===== src/rtl/fixed_round_pipe_if.sv =====
// Valid/ready stream bundle for the fixed-point rounding pipe.
// The slave modport faces the rounding unit.
interface fixed_round_pipe_if #(
    parameter int W = 7
);
    logic         in_valid;
    logic         in_ready;
    logic [W-1:0] in_data;
    logic [2:0]   in_mode;
    logic         out_valid;
    logic         out_ready;
    logic [W-1:0] out_data;
    logic         out_oflag;

    modport slave (
        input  in_valid, in_data, in_mode, out_ready,
        output in_ready, out_valid, out_data, out_oflag
    );

    modport master (
        output in_valid, in_data, in_mode, out_ready,
        input  in_ready, out_valid, out_data, out_oflag
    );
endinterface


===== src/rtl/fixed_round_pipe.sv =====
// Two-stage streaming rounding unit for signed WI.WF fixed-point data.
// Modes: floor, ceil, trunc, half-up, half-even; 5-7 act as floor.
module fixed_round_pipe #(
    parameter int WI  = 3,
    parameter int WF  = 4,
    parameter int SAT = 1,
    parameter int CW  = 8
) (
    input  logic          clk,
    input  logic          rst_n,
    fixed_round_pipe_if.slave io,
    input  logic          clr_cnt,
    output logic [CW-1:0] ovf_cnt
);
    localparam int W = WI + WF;
    localparam logic [WF-1:0] HALF = WF'(1) << (WF - 1);
    localparam logic [WI-1:0] IMAX = {1'b0, {(WI-1){1'b1}}};

    logic          en;
    logic [WF-1:0] frac;
    logic          bump_d;

    logic          v1_q;
    logic [WI-1:0] ip1_q;
    logic          bump1_q;

    logic          v2_q;
    logic [W-1:0]  data2_q;
    logic          of2_q;
    logic [CW-1:0] cnt_q;

    logic [WI-1:0] ip_sum;
    logic          ovf_d;
    logic [W-1:0]  data_d;

    assign en          = ~v2_q | io.out_ready;
    assign io.in_ready = en;
    assign frac        = io.in_data[WF-1:0];

    always_comb begin
        bump_d = 1'b0;
        case (io.in_mode)
            3'd1:    bump_d = |frac;
            3'd2:    bump_d = io.in_data[W-1] & (|frac);
            3'd3:    bump_d = (frac >= HALF);
            3'd4:    bump_d = (frac > HALF) |
                              ((frac == HALF) & io.in_data[WF]);
            default: bump_d = 1'b0;
        endcase
    end

    // Only the integer field carries information past S1.
    always_comb begin
        ip_sum = ip1_q + WI'(bump1_q);
        ovf_d  = bump1_q & (ip1_q == IMAX);
        data_d = {ip_sum, {WF{1'b0}}};
        if (ovf_d && SAT != 0) data_d = {IMAX, {WF{1'b0}}};
    end

    always_ff @(posedge clk or negedge rst_n) begin
        if (!rst_n) begin
            v1_q    <= 1'b0;
            ip1_q   <= '0;
            bump1_q <= 1'b0;
            v2_q    <= 1'b0;
            data2_q <= '0;
            of2_q   <= 1'b0;
        end else if (en) begin
            v1_q <= io.in_valid;
            if (io.in_valid) begin
                ip1_q   <= io.in_data[W-1:WF];
                bump1_q <= bump_d;
            end
            v2_q <= v1_q;
            if (v1_q) begin
                data2_q <= data_d;
                of2_q   <= ovf_d;
            end
        end
    end

    always_ff @(posedge clk or negedge rst_n) begin
        if (!rst_n) begin
            cnt_q <= '0;
        end else if (clr_cnt) begin
            cnt_q <= '0;
        end else if (v2_q && io.out_ready && of2_q
                     && cnt_q != '1) begin
            cnt_q <= cnt_q + 1'b1;
        end
    end

    assign io.out_valid = v2_q;
    assign io.out_data  = data2_q;
    assign io.out_oflag = of2_q;
    assign ovf_cnt      = cnt_q;
endmodule


===== src/flat_wrapper.sv =====
// flat-port wrapper written by rule: the top's interface ports become plain ports
module fixed_round_pipe_flat 
#(
    parameter int WI  = 3,
    parameter int WF  = 4,
    parameter int SAT = 1,
    parameter int CW  = 8
)
  (clk, rst_n, clr_cnt, ovf_cnt, io_in_valid, io_in_data, io_in_mode, io_out_ready, io_in_ready, io_out_valid, io_out_data, io_out_oflag);
  fixed_round_pipe_if #(.W(7)) io_i ();
  input  logic clk;
  input  logic rst_n;
  input  logic clr_cnt;
  output logic [CW-1:0] ovf_cnt;
  input wire logic [$bits(io_i.in_valid)-1:0] io_in_valid;
  input wire logic [$bits(io_i.in_data)-1:0] io_in_data;
  input wire logic [$bits(io_i.in_mode)-1:0] io_in_mode;
  input wire logic [$bits(io_i.out_ready)-1:0] io_out_ready;
  output wire logic [$bits(io_i.in_ready)-1:0] io_in_ready;
  output wire logic [$bits(io_i.out_valid)-1:0] io_out_valid;
  output wire logic [$bits(io_i.out_data)-1:0] io_out_data;
  output wire logic [$bits(io_i.out_oflag)-1:0] io_out_oflag;
  assign io_i.in_valid = io_in_valid;
  assign io_i.in_data = io_in_data;
  assign io_i.in_mode = io_in_mode;
  assign io_i.out_ready = io_out_ready;
  assign io_in_ready = io_i.in_ready;
  assign io_out_valid = io_i.out_valid;
  assign io_out_data = io_i.out_data;
  assign io_out_oflag = io_i.out_oflag;
  fixed_round_pipe #(.WI(WI), .WF(WF), .SAT(SAT), .CW(CW)) u_core (.clk(clk), .rst_n(rst_n), .io(io_i), .clr_cnt(clr_cnt), .ovf_cnt(ovf_cnt));
endmodule

===== config.mk =====
export PLATFORM = ihp-sg13g2
export DESIGN_NAME = fixed_round_pipe_flat
export DESIGN_NICKNAME = d
export VERILOG_FILES = /design/src/rtl/fixed_round_pipe_if.sv /design/src/rtl/fixed_round_pipe.sv /design/src/flat_wrapper.sv
export SDC_FILE = /design/constraint.sdc
export NUM_CORES = 1
export LEC_CHECK = 0
export ABC_AREA = 1
export BUFFER_PORTS_ARGS = -buffer_cell sg13g2_buf_4
export CORE_AREA = 25 25 88 91
export DETAILED_ROUTE_END_ITERATION = 7
export DIE_AREA = 0 0 113 116
export GPL_TIMING_DRIVEN = 0
export PLACE_DENSITY = 0.7
export SKIP_CTS_REPAIR_TIMING = 1
export SYNTH_ARGS = -nofsm -noshare
export SYNTH_HDL_FRONTEND = slang
export SYNTH_SLANG_ARGS = --single-unit
export TNS_END_PERCENT = 30

===== constraint.sdc =====
create_clock -name clk -period 1.5 [get_ports clk]
set_input_delay 0.075 -clock clk [delete_from_list [all_inputs] [get_ports clk]]
set_output_delay 0.075 -clock clk [all_outputs]
set_load 0.02 [all_outputs]

==> results of run 1 <==
[power by group through the flow]
stage          logic, mW  registers (mW)  clock network (mW)
3_5_place_dp       0.205           0.765                   0
2_1_floorplan     0.0753           0.783                   0
5_1_grt            0.225           0.758               0.204
4_1_cts            0.206           0.755               0.180
3_3_place_gp       0.198           0.763                   0
6_report           0.203           0.753               0.177
[through the flow]
step	setup slack, ns	power (mW)	hold WS [ns]	utilization [%]
detailed placement	0.387	0.970	0.223	53.3
finish	0.373	1.13	0.0642	55.1
CTS	0.369	1.14	0.0135	54.7
global route	0.220	1.19	0.0433	55.1
global placement	0.394	0.961	0.220	52.7
floorplan	0.479	0.858	0.128	-
[cells by family after synthesis]
logic type / count (synthesis)
xor gates and xnor gates: 3
other: 1
buffers and inverters: 20
and+or+nand+nor: 49
DFF: 18
AOI/OAI and AO/OA: 17
muxes: 2
[registers in the layout (all words and copies together), names as in the netlist]
| signal | flops |
|---|---|
| u_core.bump1_q | 1 |
| u_core.io.out_data | 3 |
| u_core.io.out_oflag | 1 |
| u_core.io.out_valid | 1 |
| u_core.ip1_q | 3 |
| u_core.ovf_cnt | 8 |
| u_core.v1_q | 1 |
[Yosys cell counts]
cell type	instances
dfrbpq_1	18
inv_1	15
nand2_1	15
nand3_1	9
o21ai_1	8
a21oi_1	6
nand4_1	6
buf_1	5
nor2_1	5
nand2_2	4
nor3_1	4
nand2b_1	3
a21o_1	2
mux2_1	2
xnor2_1	2
a22oi_1	1
nor2b_1	1
nor3_2	1
nor4_1	1
tielo	1
xor2_1	1
[layout make-up]
type	instances	area share, %
Inverter	15	3.70
Sequential cell	18	39.9
Timing Repair Buffer	32	20.1
Clock buffer	5	2.05
Buffer	5	1.64
Multi-Input combinational cell	71	30.7
Tie cell	4	1.31
Clock inverter	2	0.493
[metal layers]
metal / track usage [%] / vias to the layer above
Metal3: 6.38 / 12
Metal2: 9.35 / 327
Metal5: 0 / -
Metal1: - / 456
Metal4: 0 / 2
[worst reg2reg max path: stages, from the launching register on]
cell,delay [ns]
dfrbpq_1,0.24
nand2_2,0.10
nor3_2,0.11
nand4_1,0.27
nand2_2,0.14
nand3_1,0.10
nand2_1,0.05
[worst max-delay path by stage]
stage                                 start                end  slack (ns)  depth (start not counted)
after floorplan           u_core.ovf_cnt[0]  u_core.ovf_cnt[4]        0.48                          7
after global placement    u_core.ovf_cnt[1]  u_core.ovf_cnt[4]        0.39                          6
after detailed placement  u_core.ovf_cnt[1]  u_core.ovf_cnt[4]        0.39                          6
after CTS                 u_core.ovf_cnt[1]  u_core.ovf_cnt[4]        0.37                          6
after global routing      u_core.ovf_cnt[0]  u_core.ovf_cnt[0]        0.22                          6
final                     u_core.ovf_cnt[0]  u_core.ovf_cnt[4]        0.37                          6
==> reports/results.ini, run 1 <==
[die]
die_area_sq_um=13100
core_area_sq_um=4010
fp-row-count=17
start_util_pct=42.0
die_y_um=116
die_x_um=113
ios=33
tap_cells=0

[pwr]
p_leak_nw=125
combinationalPowerShare_pct=17.9
switching_share_pct=21.1
seqPwrFrac_pct=66.5
pwr_density_cell_nw_per_um2=513
p_int_mw=0.894
ir_drop_v=0.00402
p_switching_mw=0.239
clock_power_share_pct=15.6

[timing]
drv_fanout=0
worst_slew_pin_slew_ns=0.329
fin_crit_sh_pct=75.2
fmax_ghz=0.887
setup_viol=0
slew_headroom_pct=86.9
grt_setup_unrepaired=no
hold_viol_final=0
period_needed_ns=1.13
fin_tns_setup_ns=0
skew_ns=0.00394
finalMaxSlewViolations=0

[place]
gp_congestion=0.529
placed_cell_area_sq_um=2140
dp_hpwl_um=2880
portBuffers=28
dp.cells=144

[clocking]
clock_sinks=18
clkSlewWorstSetupHoldPaths_ns=0.06
htreeDepth=2
cts_made_buffers=5
cts_tree=done
root_buffer=buf_2
clk_latency_ns=0.19
clk_path_buf_depth=2

[final_layout]
nFillCells=229
drive_gt1_share_pct=25.0
finalInstanceArea_sq_um=2210
regArea_sq_um=882
instances_no_fill=152
syn_to_final_growth_pct=31.0
multiInputGateArea_sq_um=679
mostFrequentLayoutCells=buf_4 (28), dfrbpq_1 (18), inv_1 (17), nand2_1 (15), nand3_1 (9)
final_common_cell=buf_4
diodes=0
nets=167

[drt]
ant_nets=0
drt-wirelength-per-cell_um=22.5
top_layer=Metal5
wl_metal3_um=1550
via_per_inst=5.24
wl_metal2_um=1810
drt_wl_total_um=3410
dr_wl_metal4_um=45
first_pass_iters=4
initialDrtViolationCount=50
drc_errors=0
vias=797

[hold_path]
hold_class=input port to flip-flop
min-delay-start=io_in_data[6]
holdPathStages=3
min_to=u_core.ip1_q[2]

[setup_path]
cp-start-kind=flip-flop
crit_buf_inv=0
end_kind=flip-flop
critPathSlowestCell=nand4_1
reg2reg_from=u_core.ovf_cnt[0]
worstSetupPathType=flip-flop to flip-flop
critical-path-top-delay-family=simple AND/OR/NAND/NOR gates
cpPeakStageDelay_ns=0.27
r2r_slack_ns=0.37
worstPathRequired_ns=1.58
cp_max_fo=6
crit_top_cell=nand2_2
worstPathArrival_ns=1.20
r2r-end=u_core.ovf_cnt[4]
reg2reg_depth=6
path_cells=nand2_2 -> nor3_2 -> nand4_1 -> nand2_2 -> nand3_1 -> nand2_1

[grt]
grt_pass1_vias=810
grt_antenna_before_repair=0
grt_max_degree=9
track_usage_pct=3.87
grt_overflow=0
grt_pass1_wl_um=5420

[yosys]
yosysTopAreaCell=dfrbpq_1
synth-xor-area-share_pct=2.58
synth_comb_area_leader=simple AND/OR/NAND/NOR gates
yosysSeqAreaShare_pct=52.3
synthDistinctLibCells=21
synthTopCellsByArea=dfrbpq_1 (52%), nand2_1 (6.5%), inv_1 (4.8%), nand3_1 (4.8%), o21ai_1 (4.3%)
synth_area_sq_um=1690
synth-seq-cells=18
yosysTopAreaCellShare_pct=52.3
synthCells=110
synth-simple-area-share_pct=25.8
syn_avg_cell_area_sq_um=15.3
muxShareOfSynthArea_pct=2.15
yosys_warnings=1
synth_compound_area_share_pct=9.69

[run]
max_cap_viol_count=0

[status]
status=complete, no violations

Note: power is estimated with default switching activity, not from simulation.
==> inputs of run 2 (changes only) <==
--- a/config.mk
+++ b/config.mk
@@ -5,13 +5,13 @@
 export SDC_FILE = /design/constraint.sdc
 export NUM_CORES = 1
 export LEC_CHECK = 0
-export ABC_AREA = 1
+export ABC_AREA = 0
 export BUFFER_PORTS_ARGS = -buffer_cell sg13g2_buf_4
 export CORE_AREA = 25 25 88 91
 export DETAILED_ROUTE_END_ITERATION = 7
 export DIE_AREA = 0 0 113 116
 export GPL_TIMING_DRIVEN = 0
-export PLACE_DENSITY = 0.7
+export PLACE_DENSITY = 0.68
 export SKIP_CTS_REPAIR_TIMING = 1
 export SYNTH_ARGS = -nofsm -noshare
 export SYNTH_HDL_FRONTEND = slang
==> constraint.sdc (replaced) <==
create_clock -name clk -period 1.2 [get_ports clk]
set_input_delay 0.06 -clock clk [delete_from_list [all_inputs] [get_ports clk]]
set_output_delay 0.06 -clock clk [all_outputs]
set_load 0.02 [all_outputs]
==> reports/results.ini, run 2 <==
[status]
status=complete, no violations

[yosys]
synth-seq-cells=18
yosysTopAreaCellShare_pct=53.8
synthDistinctLibCells=22
synth_compound_area_share_pct=8.30
synth_ff_type=dfrbpq_1
muxShareOfSynthArea_pct=8.85
synthTopCellsByArea=dfrbpq_1 (54%), mux2_1 (8.8%), nand2_1 (4.0%), nor3_1 (3.9%), a21oi_1 (3.3%)
synth-xor-area-share_pct=0
synth_area_sq_um=1640
synth-simple-area-share_pct=24.9
yosysTopAreaCell=dfrbpq_1
yosysSeqAreaShare_pct=53.8
synth_most_common_cell=dfrbpq_1
yosys_warnings=1
synthTopCellsByCount=dfrbpq_1 (18), nand2_1 (9), mux2_1 (8)
synth_comb_area_leader=simple AND/OR/NAND/NOR gates
synthCells=96
syn_avg_cell_area_sq_um=17.1

[place]
dp_hpwl_um=2700
portBuffers=28
dp.cells=130
gp_congestion=0.513

[timing]
skew_ns=0.00339
fmax_ghz=1.03
setup_viol=0
slew_headroom_pct=91.2
period_needed_ns=0.968
grt_setup_unrepaired=no
fin_tns_setup_ns=0
finalMaxSlewViolations=0
hold_viol_final=0
fin_crit_sh_pct=80.7
worst_slew_pin_slew_ns=0.222
drv_fanout=0

[run]
max_cap_viol_count=0

[clocking]
clk_latency_ns=0.19
root_buffer=buf_2
clk_path_buf_depth=2
cts_tree=done
htreeDepth=2
clock_sinks=18
cts_made_buffers=5
clkSlewWorstSetupHoldPaths_ns=0.05

[final_layout]
final_common_cell=buf_4
diodes=0
syn_to_final_growth_pct=30.9
drive_gt1_share_pct=26.3
mostFrequentLayoutCells=buf_4 (28), dfrbpq_1 (18), nand2_1 (9), inv_1 (8), mux2_1 (8)
instances_no_fill=137
largest_reg_flops=8
nets=152

[hold_path]
holdPathStages=2
hold_class=input port to flip-flop
min-delay-start=clr_cnt
min_to=u_core.ovf_cnt[4]

[setup_path]
r2r_slack_ns=0.23
worstSetupPathType=flip-flop to flip-flop
cp_max_fo=5
reg2reg_depth=4
reg2reg_from=u_core.io.out_valid
worstSetupStartpoint=u_core.io.out_valid
end_kind=flip-flop
worstPathArrival_ns=1.04
r2r-end=u_core.ovf_cnt[6]
cp-start-kind=flip-flop
worstPathRequired_ns=1.28

[drt]
ant_nets=0
drt-wirelength-per-cell_um=23.8
initialDrtViolationCount=51
drt_wl_total_um=3260
dr_wl_metal4_um=34
drc_errors=0
via_per_inst=5.50
vias=754
first_pass_iters=4
wl_metal2_um=1730
wl_metal3_um=1500

[die]
ios=33
die_x_um=113
tap_cells=0
die_y_um=116
fp-row-count=17
die_area_sq_um=13100
start_util_pct=40.9
core_area_sq_um=4010

[grt]
grt_max_degree=9
grt_pass1_vias=818
track_usage_pct=3.81
grt_overflow=0
grt_antenna_before_repair=0
grt_pass1_wl_um=5310

[pwr]
pwr_density_cell_nw_per_um2=633
ir_drop_v=0.00741
p_leak_nw=129

==> run 2: stage by stage <==
stage          hold slack, ns  power (mW)  area, sq um  setup slack [ns]  util (%)
2_1_floorplan           0.113        1.05         1660             0.289         -
3_3_place_gp            0.222        1.16         2070             0.263      51.6
3_5_place_dp            0.226        1.17         2090             0.242      52.1
4_1_cts                0.0190        1.38         2150             0.228      53.5
5_1_grt               0.00346        1.43         2150             0.138      53.5
6_report               0.0272        1.36         2150             0.232      53.5
==> run 2: worst max-delay path by stage <==
stage / end / slack [ns] / cells after the start
2_1_floorplan: u_core.ovf_cnt[3] / 0.29 / 4
3_3_place_gp: u_core.ovf_cnt[6] / 0.26 / 4
3_5_place_dp: u_core.ovf_cnt[6] / 0.24 / 4
4_1_cts: u_core.ovf_cnt[6] / 0.23 / 4
5_1_grt: u_core.ovf_cnt[6] / 0.14 / 4
6_report: u_core.ovf_cnt[6] / 0.23 / 4
==> run 2: final cells by class <==
cell class	instances	area [sq um]
buffer	4	29.0
clock buffer	5	45.4
clock inverter	2	10.9
fill	234	1860
inverter	6	32.7
multi-input combinational	67	689
sequential	18	882
tie	4	29.0
timing repair buffer	31	428
==> run 2: cell families (layout without fill, tap and decap cells) <==
| family | Yosys count | count (layout) |
|---|---|---|
| AND/OR/NAND/NOR | 45 | 45 |
| flip-flops | 18 | 18 |
| AO/OA/AOI/OAI | 14 | 14 |
| buffers and inverters | 10 | 48 |
| multiplexers | 8 | 8 |
| other | 1 | 4 |
==> run 2: layer usage <==
metal,up-vias,share of wire (%),global-route usage [%]
Metal4,0,1.0,0
Metal5,-,0,0
Metal3,8,46,6.10
Metal1,419,-,-
Metal2,327,53,9.46
==> run 2: where the power goes <==
group	internal, mW	switching [mW]
Combinational	0.117	0.101
Clock	0.0875	0.122
Sequential	0.900	0.0323
Total	1.10	0.255
==> run 2: critical path, stage by stage, from the launching register on <==
cell,delay [ns]
dfrbpq_1,0.22
nand3_1,0.18
nor3_2,0.21
and4_1,0.21
nor3_1,0.04
==> inputs of run 3 (changes only) <==
--- a/config.mk
+++ b/config.mk
@@ -11,7 +11,7 @@
 export DETAILED_ROUTE_END_ITERATION = 7
 export DIE_AREA = 0 0 113 116
 export GPL_TIMING_DRIVEN = 0
-export PLACE_DENSITY = 0.68
+export PLACE_DENSITY = 0.71
 export SKIP_CTS_REPAIR_TIMING = 1
 export SYNTH_ARGS = -nofsm -noshare
 export SYNTH_HDL_FRONTEND = slang
==> constraint.sdc (replaced) <==
create_clock -name clk -period 0.85 [get_ports clk]
set_input_delay 0.0425 -clock clk [delete_from_list [all_inputs] [get_ports clk]]
set_output_delay 0.0425 -clock clk [all_outputs]
set_load 0.02 [all_outputs]
==> reports/results.ini, run 3 (same netlist as run 2, synthesis figures left out) <==
[status]
status=finished, violations left
violations=negative setup slack

[die]
die_area_sq_um=13100
core_area_sq_um=4010
die_x_um=113
ios=33
start_util_pct=40.9
die_y_um=116
tap_cells=0
fp-row-count=17

[final_layout]
instances_no_fill=151
nets=166
final_common_cell=buf_4
mostFrequentLayoutCells=buf_4 (28), buf_1 (20), dfrbpq_2 (10), nand2_1 (9)
drive_gt1_share_pct=31.1
nFillCells=222
diodes=0
finalInstanceArea_sq_um=2280
largest_reg_flops=8
syn_to_final_growth_pct=38.9

[timing]
fin_crit_sh_pct=110
fin_hold_ws_ns=0.0158
fmax_ghz=1.07
grt_setup_unrepaired=yes
drv_fanout=0
period_needed_ns=0.935
slew_headroom_pct=90.9
setup_viol=6
finalMaxSlewViolations=0
skew_ns=0.00507
hold_viol_final=0
fin_ws_ns=-0.0855
worst_slew_pin_slew_ns=0.229

[clocking]
clkSlewWorstSetupHoldPaths_ns=0.06
clk_latency_ns=0.19
clk_path_buf_depth=2
htreeDepth=2
root_buffer=buf_2
cts_tree=done
cts_made_buffers=5
clock_sinks=18

[place]
dp.cells=130
dp_hpwl_um=2790
placed_cell_area_sq_um=2100
portBuffers=28
gp_congestion=0.540

[grt]
grt_max_degree=9
track_usage_pct=3.77
grt_overflow=0
grt_antenna_before_repair=0
grt_pass1_vias=765
grt_pass1_wl_um=5200

[setup_path]
critical-path-top-delay-family=simple AND/OR/NAND/NOR gates
worstPathRequired_ns=0.92
critPathSlowestCell=dfrbpq_2
cp-start-kind=flip-flop
path_cells=nand3_1 -> nor3_2 -> and4_1 -> nor3_1
cp_max_fo=5
worstSetupPathType=flip-flop to flip-flop
end_kind=flip-flop
crit_buf_inv=0
cpPeakStageDelay_ns=0.21
worstPathArrival_ns=1.01

[drt]
initialDrtViolationCount=44
vias=824
ant_nets=0
drt_wl_total_um=3570
drt-wirelength-per-cell_um=23.7
first_pass_iters=4
drc_errors=0
via_per_inst=5.46

[hold_path]
hold_class=input port to flip-flop

[pwr]
p_switching_mw=0.379
seqPwrFrac_pct=68.1
pwr_density_cell_nw_per_um2=854
p_int_mw=1.57
clock_power_share_pct=15.8
ir_drop_v=0.00878
combinationalPowerShare_pct=16.1
p_leak_nw=123
switching_share_pct=19.5

[run]
max_cap_viol_count=0

run 3: cell count changes in the layout (fill, tap and decap cells not counted), sizes merged:
cell	previous run	this run
buf	40	53
dlygate4sd3	0	1
run 3: power by group through the flow:
stage / Combinational [mW] / Sequential [mW] / Clock [mW]
final: 0.313 / 1.32 / 0.308
after floorplan: 0.116 / 1.36 / 0
after global placement: 0.304 / 1.34 / 0
after CTS: 0.312 / 1.32 / 0.319
after global routing: 0.344 / 1.33 / 0.353
after detailed placement: 0.311 / 1.34 / 0
run 3: worst paths after layout:
check / end / startpoint / cells past startpoint / slack, ns
setup / recovery: u_core.ovf_cnt[6] / u_core.io.out_valid / 4 / -0.09
hold / removal: u_core.ovf_cnt[0] / clr_cnt / 2 / 0.02
setup reg to reg: u_core.ovf_cnt[6] / u_core.io.out_valid / 4 / -0.09
hold reg to reg: u_core.io.out_data[5] / u_core.io.out_data[5] / 2 / 0.30
max in group asynchronous: u_core.io.out_valid / rst_n / 3 / 0.38
min in group asynchronous: u_core.ovf_cnt[4] / rst_n / 2 / 0.16
run 3: cell type report:
type	instances	area (sq um)	share of cell area (%)
sequential	18	900	39.5
multi-input combinational	67	693	30.4
buffer	4	29.0	1.27
clock buffer	5	45.4	1.99
clock inverter	2	10.9	0.478
timing repair buffer	45	539	23.6
tie	4	29.0	1.27
inverter	6	32.7	1.43
run 3: per-stage QoR:
| step | utilization, % | setup WS, ns | TNS [ns] | power (mW) |
|---|---|---|---|---|
| final | 56.8 | -0.0855 | -0.287 | 1.95 |
| after global routing | 56.8 | -0.144 | -0.661 | 2.03 |
| after CTS | 53.7 | -0.0739 | -0.269 | 1.95 |
| after detailed placement | 52.3 | -0.0521 | -0.164 | 1.65 |
| after global placement | 51.7 | -0.0343 | -0.0679 | 1.64 |
| after floorplan | - | -0.0141 | -0.0141 | 1.48 |
run 3: metal layers:
| metal | part of all wire [%] | global-route usage [%] | wire (um) | vias up |
|---|---|---|---|---|
| Metal1 | - | - | - | 450 |
| Metal2 | 53 | 9.11 | 1880 | 348 |
| Metal3 | 45 | 6.22 | 1610 | 26 |
| Metal4 | 2.3 | 0 | 82 | 0 |
| Metal5 | 0 | 0 | 0 | - |
